==> src/rtl/hyperram_pattern_tester.sv <==
// hyperram_pattern_tester: LFSR write/readback self-test for hyperram_intf_2; define HYPERRAM_TESTER_ERR_LOG_EN to build first-error capture
module hyperram_pattern_tester #(
  parameter int          ADDR_W     = 22,
  parameter int          DATA_W     = 32,
  parameter logic [31:0] SEED       = 32'hACE1_2468,
  parameter int          WR_GAP     = 24,
  parameter int          RD_TIMEOUT = 255
) (
  input  logic              clk,
  input  logic              reset,
  input  logic              start,
  input  logic [ADDR_W-1:0] base_addr,
  input  logic [ADDR_W-1:0] word_count,
  output logic              busy,
  output logic              done,
  output logic              pass,
  output logic              timeout,
  output logic [15:0]       err_count,
  output logic [ADDR_W-1:0] first_err_addr,
  output logic [DATA_W-1:0] first_err_data,
  output logic              rd_sel,
  output logic              wr_sel,
  output logic              mem_sel,
  output logic              reg_sel,
  output logic [ADDR_W-1:0] addr_out,
  output logic [DATA_W-1:0] wr_data_out,
  input  logic [DATA_W-1:0] rd_data_in,
  input  logic              rd_data_valid
);
  typedef enum logic [2:0] {S_IDLE, S_WR_REQ, S_WR_GAP, S_RD_REQ, S_RD_WAIT, S_DONE} state_t;
  state_t state_q, state_d;
  logic [ADDR_W-1:0] base_q, base_d, count_q, count_d, idx_q, idx_d, idx_nx, addr_q, addr_d;
  logic [31:0] lfsr_q, lfsr_d;
  logic [15:0] cnt_q, cnt_d, err_q, err_d;
  logic [DATA_W-1:0] wdata_q, wdata_d;
  logic pass_q, pass_d, tmo_q, tmo_d, done_q, done_d, busy_q, busy_d;
  logic rd_sel_q, rd_sel_d, wr_sel_q, wr_sel_d;
  logic rd_fire, rd_miss, rd_bad;
`ifdef HYPERRAM_TESTER_ERR_LOG_EN
  logic [ADDR_W-1:0] fea_q, fea_d;
  logic [DATA_W-1:0] fed_q, fed_d;
`endif
  function automatic logic [31:0] lfsr_step(input logic [31:0] l);
    return (l >> 1) ^ (l[0] ? 32'h8020_0003 : 32'h0);
  endfunction
  assign idx_nx  = idx_q + 1'b1;
  assign rd_miss = !rd_data_valid;
  assign rd_bad  = rd_miss || (rd_data_in != lfsr_q[DATA_W-1:0]);
  assign rd_fire = rd_data_valid || (cnt_q == 16'(RD_TIMEOUT - 1));
  always_comb begin
    state_d = state_q;
    base_d  = base_q;
    count_d = count_q;
    idx_d   = idx_q;
    lfsr_d  = lfsr_q;
    cnt_d   = cnt_q + 1'b1;
    err_d   = err_q;
    pass_d  = pass_q;
    tmo_d   = tmo_q;
`ifdef HYPERRAM_TESTER_ERR_LOG_EN
    fea_d   = fea_q;
    fed_d   = fed_q;
`endif
    case (state_q)
      S_IDLE: if (start) begin
        base_d  = base_addr;
        count_d = word_count;
        idx_d   = '0;
        lfsr_d  = SEED;
        cnt_d   = '0;
        err_d   = '0;
        pass_d  = 1'b0;
        tmo_d   = 1'b0;
`ifdef HYPERRAM_TESTER_ERR_LOG_EN
        fea_d   = '0;
        fed_d   = '0;
`endif
        state_d = (word_count == '0) ? S_DONE : S_WR_REQ;
      end
      S_WR_REQ: begin
        lfsr_d  = lfsr_step(lfsr_q);
        cnt_d   = '0;
        state_d = S_WR_GAP;
      end
      S_WR_GAP: if (cnt_q == 16'(WR_GAP - 1)) begin
        cnt_d   = '0;
        idx_d   = (idx_nx == count_q) ? '0 : idx_nx;
        lfsr_d  = (idx_nx == count_q) ? SEED : lfsr_q;
        state_d = (idx_nx == count_q) ? S_RD_REQ : S_WR_REQ;
      end
      S_RD_REQ: begin
        cnt_d   = '0;
        state_d = S_RD_WAIT;
      end
      S_RD_WAIT: if (rd_fire) begin
        if (rd_bad) begin
          err_d = (err_q == 16'hFFFF) ? err_q : err_q + 1'b1;
`ifdef HYPERRAM_TESTER_ERR_LOG_EN
          // err_q never wraps back to zero, so zero marks the first failure of the run
          if (err_q == '0) begin
            fea_d = addr_q;
            fed_d = rd_miss ? '0 : rd_data_in;
          end
`endif
        end
        tmo_d   = tmo_q | rd_miss;
        lfsr_d  = lfsr_step(lfsr_q);
        cnt_d   = '0;
        idx_d   = idx_nx;
        state_d = (idx_nx == count_q) ? S_DONE : S_RD_REQ;
      end
      S_DONE:  state_d = S_IDLE;
      default: state_d = S_IDLE;
    endcase
    if (state_d == S_DONE) pass_d = (err_d == '0);
    done_d   = state_d == S_DONE;
    busy_d   = state_d != S_IDLE;
    wr_sel_d = state_d == S_WR_REQ;
    rd_sel_d = state_d == S_RD_REQ;
    addr_d   = (wr_sel_d || rd_sel_d) ? base_d + idx_d : addr_q;
    wdata_d  = wr_sel_d ? lfsr_d[DATA_W-1:0] : wdata_q;
  end
  always_ff @(posedge clk) begin
    if (reset) begin
      state_q  <= S_IDLE;
      base_q   <= '0;
      count_q  <= '0;
      idx_q    <= '0;
      lfsr_q   <= '0;
      cnt_q    <= '0;
      err_q    <= '0;
      pass_q   <= 1'b0;
      tmo_q    <= 1'b0;
      done_q   <= 1'b0;
      busy_q   <= 1'b0;
      rd_sel_q <= 1'b0;
      wr_sel_q <= 1'b0;
      addr_q   <= '0;
      wdata_q  <= '0;
    end else begin
      state_q  <= state_d;
      base_q   <= base_d;
      count_q  <= count_d;
      idx_q    <= idx_d;
      lfsr_q   <= lfsr_d;
      cnt_q    <= cnt_d;
      err_q    <= err_d;
      pass_q   <= pass_d;
      tmo_q    <= tmo_d;
      done_q   <= done_d;
      busy_q   <= busy_d;
      rd_sel_q <= rd_sel_d;
      wr_sel_q <= wr_sel_d;
      addr_q   <= addr_d;
      wdata_q  <= wdata_d;
    end
  end
`ifdef HYPERRAM_TESTER_ERR_LOG_EN
  always_ff @(posedge clk) begin
    if (reset) begin
      fea_q <= '0;
      fed_q <= '0;
    end else begin
      fea_q <= fea_d;
      fed_q <= fed_d;
    end
  end
  assign first_err_addr = fea_q;
  assign first_err_data = fed_q;
`else
  assign first_err_addr = '0;
  assign first_err_data = '0;
`endif
  assign busy        = busy_q;
  assign done        = done_q;
  assign pass        = pass_q;
  assign timeout     = tmo_q;
  assign err_count   = err_q;
  assign rd_sel      = rd_sel_q;
  assign wr_sel      = wr_sel_q;
  assign mem_sel     = rd_sel_q | wr_sel_q;
  assign reg_sel     = 1'b0;
  assign addr_out    = addr_q;
  assign wr_data_out = wdata_q;
endmodule

==> config.mk <==
export PLATFORM = asap7
export DESIGN_NAME = hyperram_pattern_tester
export DESIGN_NICKNAME = d
export VERILOG_FILES = /design/src/rtl/hyperram_pattern_tester.sv
export SDC_FILE = /design/constraint.sdc
export NUM_CORES = 1
export LEC_CHECK = 0
export BUFFER_PORTS_ARGS = -buffer_cell BUFx4_ASAP7_75t_R
export CAP_MARGIN = 20
export CORE_MARGIN = 1
export CORE_UTILIZATION = 58
export CORNER = WC
export DETAILED_ROUTE_END_ITERATION = 8
export PLACE_DENSITY_LB_ADDON = 0.08
export SYNTH_ARGS = -nofsm -noshare
export SYNTH_HDL_FRONTEND = slang
export SYNTH_SLANG_ARGS = --single-unit
==> constraint.sdc <==
# times in ps, capacitances in fF
create_clock -name clk -period 1440 [get_ports clk]
set_input_delay 288 -clock clk [delete_from_list [all_inputs] [get_ports clk]]
set_output_delay 288 -clock clk [all_outputs]
set_load 2 [all_outputs]
**Word level (Yosys, flattened, before mapping)**

Cells that the tools add are included.

- Bits in registers: 193
- Output and inout bits: 132

- Add/sub/neg operators: 4
- Eq/ne operators: 14
- Muxes and demuxes: 34
- Bitwise gates (word level): 3
- Reduce and logical (&&, ||, !) cells: 15

Operators with widths:

| cell | count |
|---|---|
| two-way mux 32 bit | 5 |
| two-way mux 22 bit | 6 |
| one-hot mux 32 bit (4 select lines) | 1 |
| two-way mux 16 bit | 7 |
| one-hot mux 22 bit (3 select lines) | 1 |
| one-hot mux 16 bit (4 select lines) | 1 |
| adder 16 x 1 -> 16 bit (second input constant) | 2 |
| inequality test 32 bit | 1 |
| one-hot mux 16 bit (2 select lines) | 1 |
| bitwise XOR 31 x 32 -> 32 bit | 1 |
| adder 22 x 1 -> 22 bit (second input constant) | 1 |
| adder 22 bit | 1 |
| equality test 22 bit | 1 |
| logical NOT 22 bit | 1 |
| equality test 16 bit (second input constant) | 1 |
| equality test 16 x 5 -> 1 bit (second input constant) | 1 |
| equality test 16 x 8 -> 1 bit (second input constant) | 1 |
| logical NOT 16 bit | 1 |
| two-way mux 3 bit | 5 |
| one-hot mux 3 bit (5 select lines) | 1 |
| equality test 3 x 2 -> 1 bit (second input constant) | 3 |
| equality test 3 x 1 -> 1 bit (second input constant) | 2 |
| equality test 3 bit (second input constant) | 2 |
| nonzero test 2 bit | 3 |
| other kinds (12) | 20 |

**Depth between registers and ports, before layout**

- Word-level depth: 8
- Mapped depth: 26
- Mapped depth without buffers: 22

**Worst setup path after synthesis**

OpenSTA, ideal clock, no wires.

- Kind: register to register
- Start point: reg idx_q[1]
- End point: reg addr_q[15], in the netlist addr_out[15]
- Data arrival time: 1077.8 ps
- Required time: 1410.0 ps
- Slack: 332.2 ps
- Stages on the path, launching flop included: 27
- Buffers on the path: 4
- Clock period less this slack: 1107.8 ps
- Cells stage by stage: DFFHQNx1 -> BUFx6f -> OR4x1 -> BUFx6f -> OR3x1 -> BUFx6f -> OR3x1 -> XNOR2x1 -> AOI211x1 -> AND2x4 -> BUFx12f -> NAND2x2 -> AOI21x1 -> OR2x2 -> AO21x1 -> OAI21x1 -> FAx1 -> INVx1 -> FAx1 -> MAJx2 -> OA21x2 -> OR3x1 -> AO21x1 -> AO21x1 -> XNOR2x2 -> OA21x2 -> NOR2x1

RTL lines:

| what | line | RTL |
|---|---|---|
| from (decl) | 32 | `logic [ADDR_W-1:0] base_q, base_d, count_q, count_d, idx_q, idx_d, idx_nx, addr_q, addr_d;` |
| from (signal assigned) | 144 | `idx_q <= idx_d;` |
| adder 22 x 1 -> 22 bit | 46 | `assign idx_nx = idx_q + 1'b1;` |
| equality test 22 bit | 87 | `idx_d = (idx_nx == count_q) ? '0 : idx_nx;` |
| two-way mux 22 bit | 87 |  |
| two-way mux 22 bit | 85 | `S_WR_GAP: if (cnt_q == 16'(WR_GAP - 1)) begin` |
| one-hot mux 22 bit (3 select lines) (*) | 64 | `case (state_q)` |
| named net idx_d[1] | 32 |  |
| adder 22 bit (*) | 120 | `addr_d = (wr_sel_d \|\| rd_sel_d) ? base_d + idx_d : addr_q;` |
| to (signal assigned) | 154 | `addr_q <= addr_d;` |
| to (decl) | 32 |  |

The timed path passes the listed nets; every way through them passes the cells marked *.
A chain may end at the register's enable or synchronous reset.

**Worst setup path in the final report**

Same ends and word-level chain as after synthesis.

==> run summary <==
- **outcome** finished clean
- **aggregate global routing overflow** 0
- **max-cap violation count** 0
- **leakage dissipation** 2520 nW
- **final instance area** 195 um2
- **endpoints failing hold** 0
- **classification of the worst setup path** reg -> reg
- **Critical Path Start** idx_q[1]
- **number of buffers between clock root and the deepest sink** 2
- **final routed DRC violation total** 0
- **total negative slack for setup checks** 0 ps
- **M4 wire length** 329 um
- **buffer cell driving the clock tree root** BUFx4_ASAP7_75t_R
- **top_reg_cell synth** DFFHQNx1_ASAP7_75t_R
- **largest net degree at the start of global routing** 63
- **full die area** 381 um2
- **actual slew at the worst max-slew pin** 237 ps
- **count of buffers inserted at the top-level ports** 156
- **initial cell density of the core** 0.589
- **final wirelength** 3620 um
- **final worst clock skew** 10.7 ps
- **wire length the detailed router placed on M2** 1520 um
- **Final min period** 1310 ps
- **critical path required time** 1544 ps
- **number of buffers inserted during clock tree synthesis** 17
- **total of endpoints with negative setup slack in the final report** 0
- **Die Ht** 19.5 um
- **number of global-route vias before repair** 11000
- **post-detail-place hpwl** 2740 um
- **Iter 0 DRT Violations** 287
- **classification of the worst-slack hold path** reg -> reg
- **Synth Cell Area** 178 um2
- **Clock H-tree levels** 4
- **flop and latch count out of synthesis** 193
- **startpoint of the most critical register-to-register path** idx_q[1]
- **Min-Delay Startpoint** addr_out[21]
- **ratio of total power to cell area** 1790 mW/mm2
- **Vias** 12300
- **Post-CTS Resized** 0
- **clock input transition at the sequential cells of the worst setup and hold paths** 30 ps
- **count of mapped cells out of synthesis** 1448
- **maximum fanout along the worst path** 20
- **setup repair after global routing missed its margin** no
- **Hold-fix buffers, CTS** 0
- **mean instance size in the synthesized netlist** 0.123 um2
- **placed inst area** 186 um2
- **M3 routed wirelength** 1650 um
- **final worst path period share** 0.910
- **data arrival time at the worst-slack endpoint** 1414 ps
- **Placer Congestion** 0.580
- **routed length per instance** 2.21 um
- **first-pass GRT wire length** 5670 um
- **Highest Clock Rate** 0.763 GHz
- **count of unique library cells instantiated by Yosys** 51
- **number of cells traversed by the worst register-to-register path** 22
- **antenna-violating nets left** 0
- **DIE WIDTH** 19.5 um
- **proportion of synthesized chip area in sequential cells** 0.316
- **hold path cells** 2
- **number of ports placed on the die boundary** 212
- **number of max-slew violations in the final report** 0
- **Max-slew headroom** 0.261
- **total number of clock tree sinks** 193
- **# rows** 64
- **post-DR vias/cell** 7.53
- **YS warnings** 1
- **Total Routing Usage GR** 0.114
- **endpoint type of the worst setup path** flip-flop
- **kind of start point of the critical path** flip-flop
- **fraction of final layout cells sized beyond drive strength 1** 0.408
- **number of nets at the end of the flow** 1578
- **ant diodes** 0
- **most used cells in the layout excluding fill and tap cells** DFFHQNx1_ASAP7_75t_R, BUFx4_ASAP7_75t_R, INVx1_ASAP7_75t_R
- **clock latency on the worst-skew pair** 132 ps
- **maximum ir drop on the vdd rail** 0.763 mV
- **number of setup buffers added after CTS** 0
- **TritonCTS clock tree** built
- **ys async rst share** 0
- **area of the placeable core** 302 um2
- **total iterations of the first detailed-routing run** 4
- **area growth from synthesis to layout** 9.28%
- **commonest non-fill, non-tap cell in the layout** DFFHQNx1_ASAP7_75t_R
-- critical path, stage by stage (launching register included) --
cell and delay (ps):
DFFHQNx1_ASAP7_75t_R 127, OR4x1_ASAP7_75t_R 116, OR3x1_ASAP7_75t_R 114, OR3x1_ASAP7_75t_R 75, XNOR2x2_ASAP7_75t_R 50, AND4x1_ASAP7_75t_R 46
AND5x2_ASAP7_75t_R 118, NAND2x2_ASAP7_75t_R 40, AOI21x1_ASAP7_75t_R 53, OR2x2_ASAP7_75t_R 50, AO21x1_ASAP7_75t_R 32, OAI21x1_ASAP7_75t_R 28
FAx1_ASAP7_75t_R 52, INVx1_ASAP7_75t_R 31, FAx1_ASAP7_75t_R 46, MAJx2_ASAP7_75t_R 49, OA21x2_ASAP7_75t_R 36, OR3x1_ASAP7_75t_R 31
AO21x1_ASAP7_75t_R 41, AO21x1_ASAP7_75t_R 35, XNOR2x2_ASAP7_75t_R 53, OA21x2_ASAP7_75t_R 37, NOR2x1_ASAP7_75t_R 15
-- cell families (layout without fill, tap and decap cells) --
family          after synthesis  in the layout  share of synthesized area
compound gates              341            341                      0.221
other cells                   1             55                   0.000246
flops                       193            193                      0.316
buf+inv                     310            317                      0.111
xor+xnor                     95             95                     0.0864
fa+ha+maj                    24             24                     0.0185
simple gates                484            484                      0.247
-- per-stage QoR --
| stage | instances | setup slack [ps] | hold WS [ps] | power, mW | util |
|---|---|---|---|---|---|
| finish | 1637 | 130 | 99.0 | 0.348 | 0.644 |
| global route | 1637 | 87.2 | 106 | 0.357 | 0.644 |
| CTS | 1637 | 137 | 99.8 | 0.349 | 0.644 |
| detailed placement | 1605 | 153 | 99.3 | 0.241 | 0.617 |
| global placement | 1605 | 165 | 99.0 | 0.241 | 0.617 |
| floorplan | 1502 | 332 | 94.9 | 0.229 | - |
-- synth_stat cells (2+ instances only) --
| cell | count | area, um2 |
|---|---|---|
| AND2x2_ASAP7_75t_R | 69 | 6.04 |
| AND3x1_ASAP7_75t_R | 37 | 3.24 |
| AND4x1_ASAP7_75t_R | 15 | 1.53 |
| AND5x1_ASAP7_75t_R | 2 | 0.233 |
| AO211x2_ASAP7_75t_R | 4 | 0.933 |
| AO21x1_ASAP7_75t_R | 78 | 6.82 |
| AO221x1_ASAP7_75t_R | 6 | 0.875 |
| AO22x1_ASAP7_75t_R | 2 | 0.262 |
| AO22x2_ASAP7_75t_R | 2 | 0.292 |
| AO31x2_ASAP7_75t_R | 5 | 1.17 |
| AO32x1_ASAP7_75t_R | 8 | 0.933 |
| AOI211x1_ASAP7_75t_R | 2 | 0.350 |
| AOI21x1_ASAP7_75t_R | 12 | 1.40 |
| AOI22x1_ASAP7_75t_R | 4 | 0.583 |
| BUFx2_ASAP7_75t_R | 175 | 12.8 |
| BUFx3_ASAP7_75t_R | 6 | 0.525 |
| BUFx6f_ASAP7_75t_R | 5 | 0.729 |
| DFFHQNx1_ASAP7_75t_R | 193 | 56.3 |
| FAx1_ASAP7_75t_R | 2 | 0.408 |
| INVx1_ASAP7_75t_R | 122 | 5.34 |
| MAJx2_ASAP7_75t_R | 22 | 2.89 |
| NAND2x1_ASAP7_75t_R | 101 | 8.84 |
| NAND3x1_ASAP7_75t_R | 3 | 0.481 |
| NOR2x1_ASAP7_75t_R | 115 | 10.1 |
| NOR3x1_ASAP7_75t_R | 2 | 0.321 |
| OA211x2_ASAP7_75t_R | 74 | 8.63 |
| OA21x2_ASAP7_75t_R | 83 | 8.47 |
| OA222x2_ASAP7_75t_R | 2 | 0.350 |
| OA22x2_ASAP7_75t_R | 13 | 1.90 |
| OA31x2_ASAP7_75t_R | 2 | 0.437 |
| OAI21x1_ASAP7_75t_R | 19 | 2.22 |
| OAI22x1_ASAP7_75t_R | 22 | 3.21 |
| OR2x2_ASAP7_75t_R | 50 | 4.37 |
| OR3x1_ASAP7_75t_R | 47 | 4.11 |
| OR4x1_ASAP7_75t_R | 27 | 2.76 |
| OR5x1_ASAP7_75t_R | 11 | 1.28 |
| XNOR2x1_ASAP7_75t_R | 9 | 1.57 |
| XNOR2x2_ASAP7_75t_R | 53 | 8.50 |
| XOR2x2_ASAP7_75t_R | 32 | 5.13 |
-- final timing paths --
check | end | slack (ps)
worst min register to register | addr_out[21] | 99
worst min-delay path | addr_out[21] | 99
worst max-delay path | addr_out[15] | 130
worst max register to register | addr_out[15] | 130
-- power by group --
part | internal (mW) | switching, mW | leakage (nW)
clock | 0.0537 | 0.0570 | 121
combinational | 0.0447 | 0.0444 | 1890
sequential | 0.139 | 0.00674 | 516
total | 0.237 | 0.108 | 2520
-- area by class of cell --
class,instances,area [um2]
tie cells,55,2.41
clock inverters,13,4.24
multi-input cells,944,102
well taps,128,3.73
fillers,1632,108
inverters,122,5.37
flip-flops and latches,193,56.3
clock buffers,19,4.01
repair buffers,163,16.5
-- state kept, by name, indices dropped and copies added (netlist names) --
name	cells
base_q	22
busy	1
idx_q	22
addr_out	22
wr_data_out	32
count_q	22
err_count	16
timeout	1
state_q	3
wr_sel	1
lfsr_q	32
cnt_q	16
pass	1
rd_sel	1
done	1
-- metal layers --
layer / vias up / track usage / part of all wire
M1: 4817 / - / -
M2: 6597 / 0.292 / 0.42
M3: 772 / 0.212 / 0.46
M4: 134 / 0.0272 / 0.091
M5: 0 / 0.0275 / 0.032
M6: 0 / 0 / 0
M7: - / 0 / 0
Note: power is estimated with default switching activity, not from simulation.
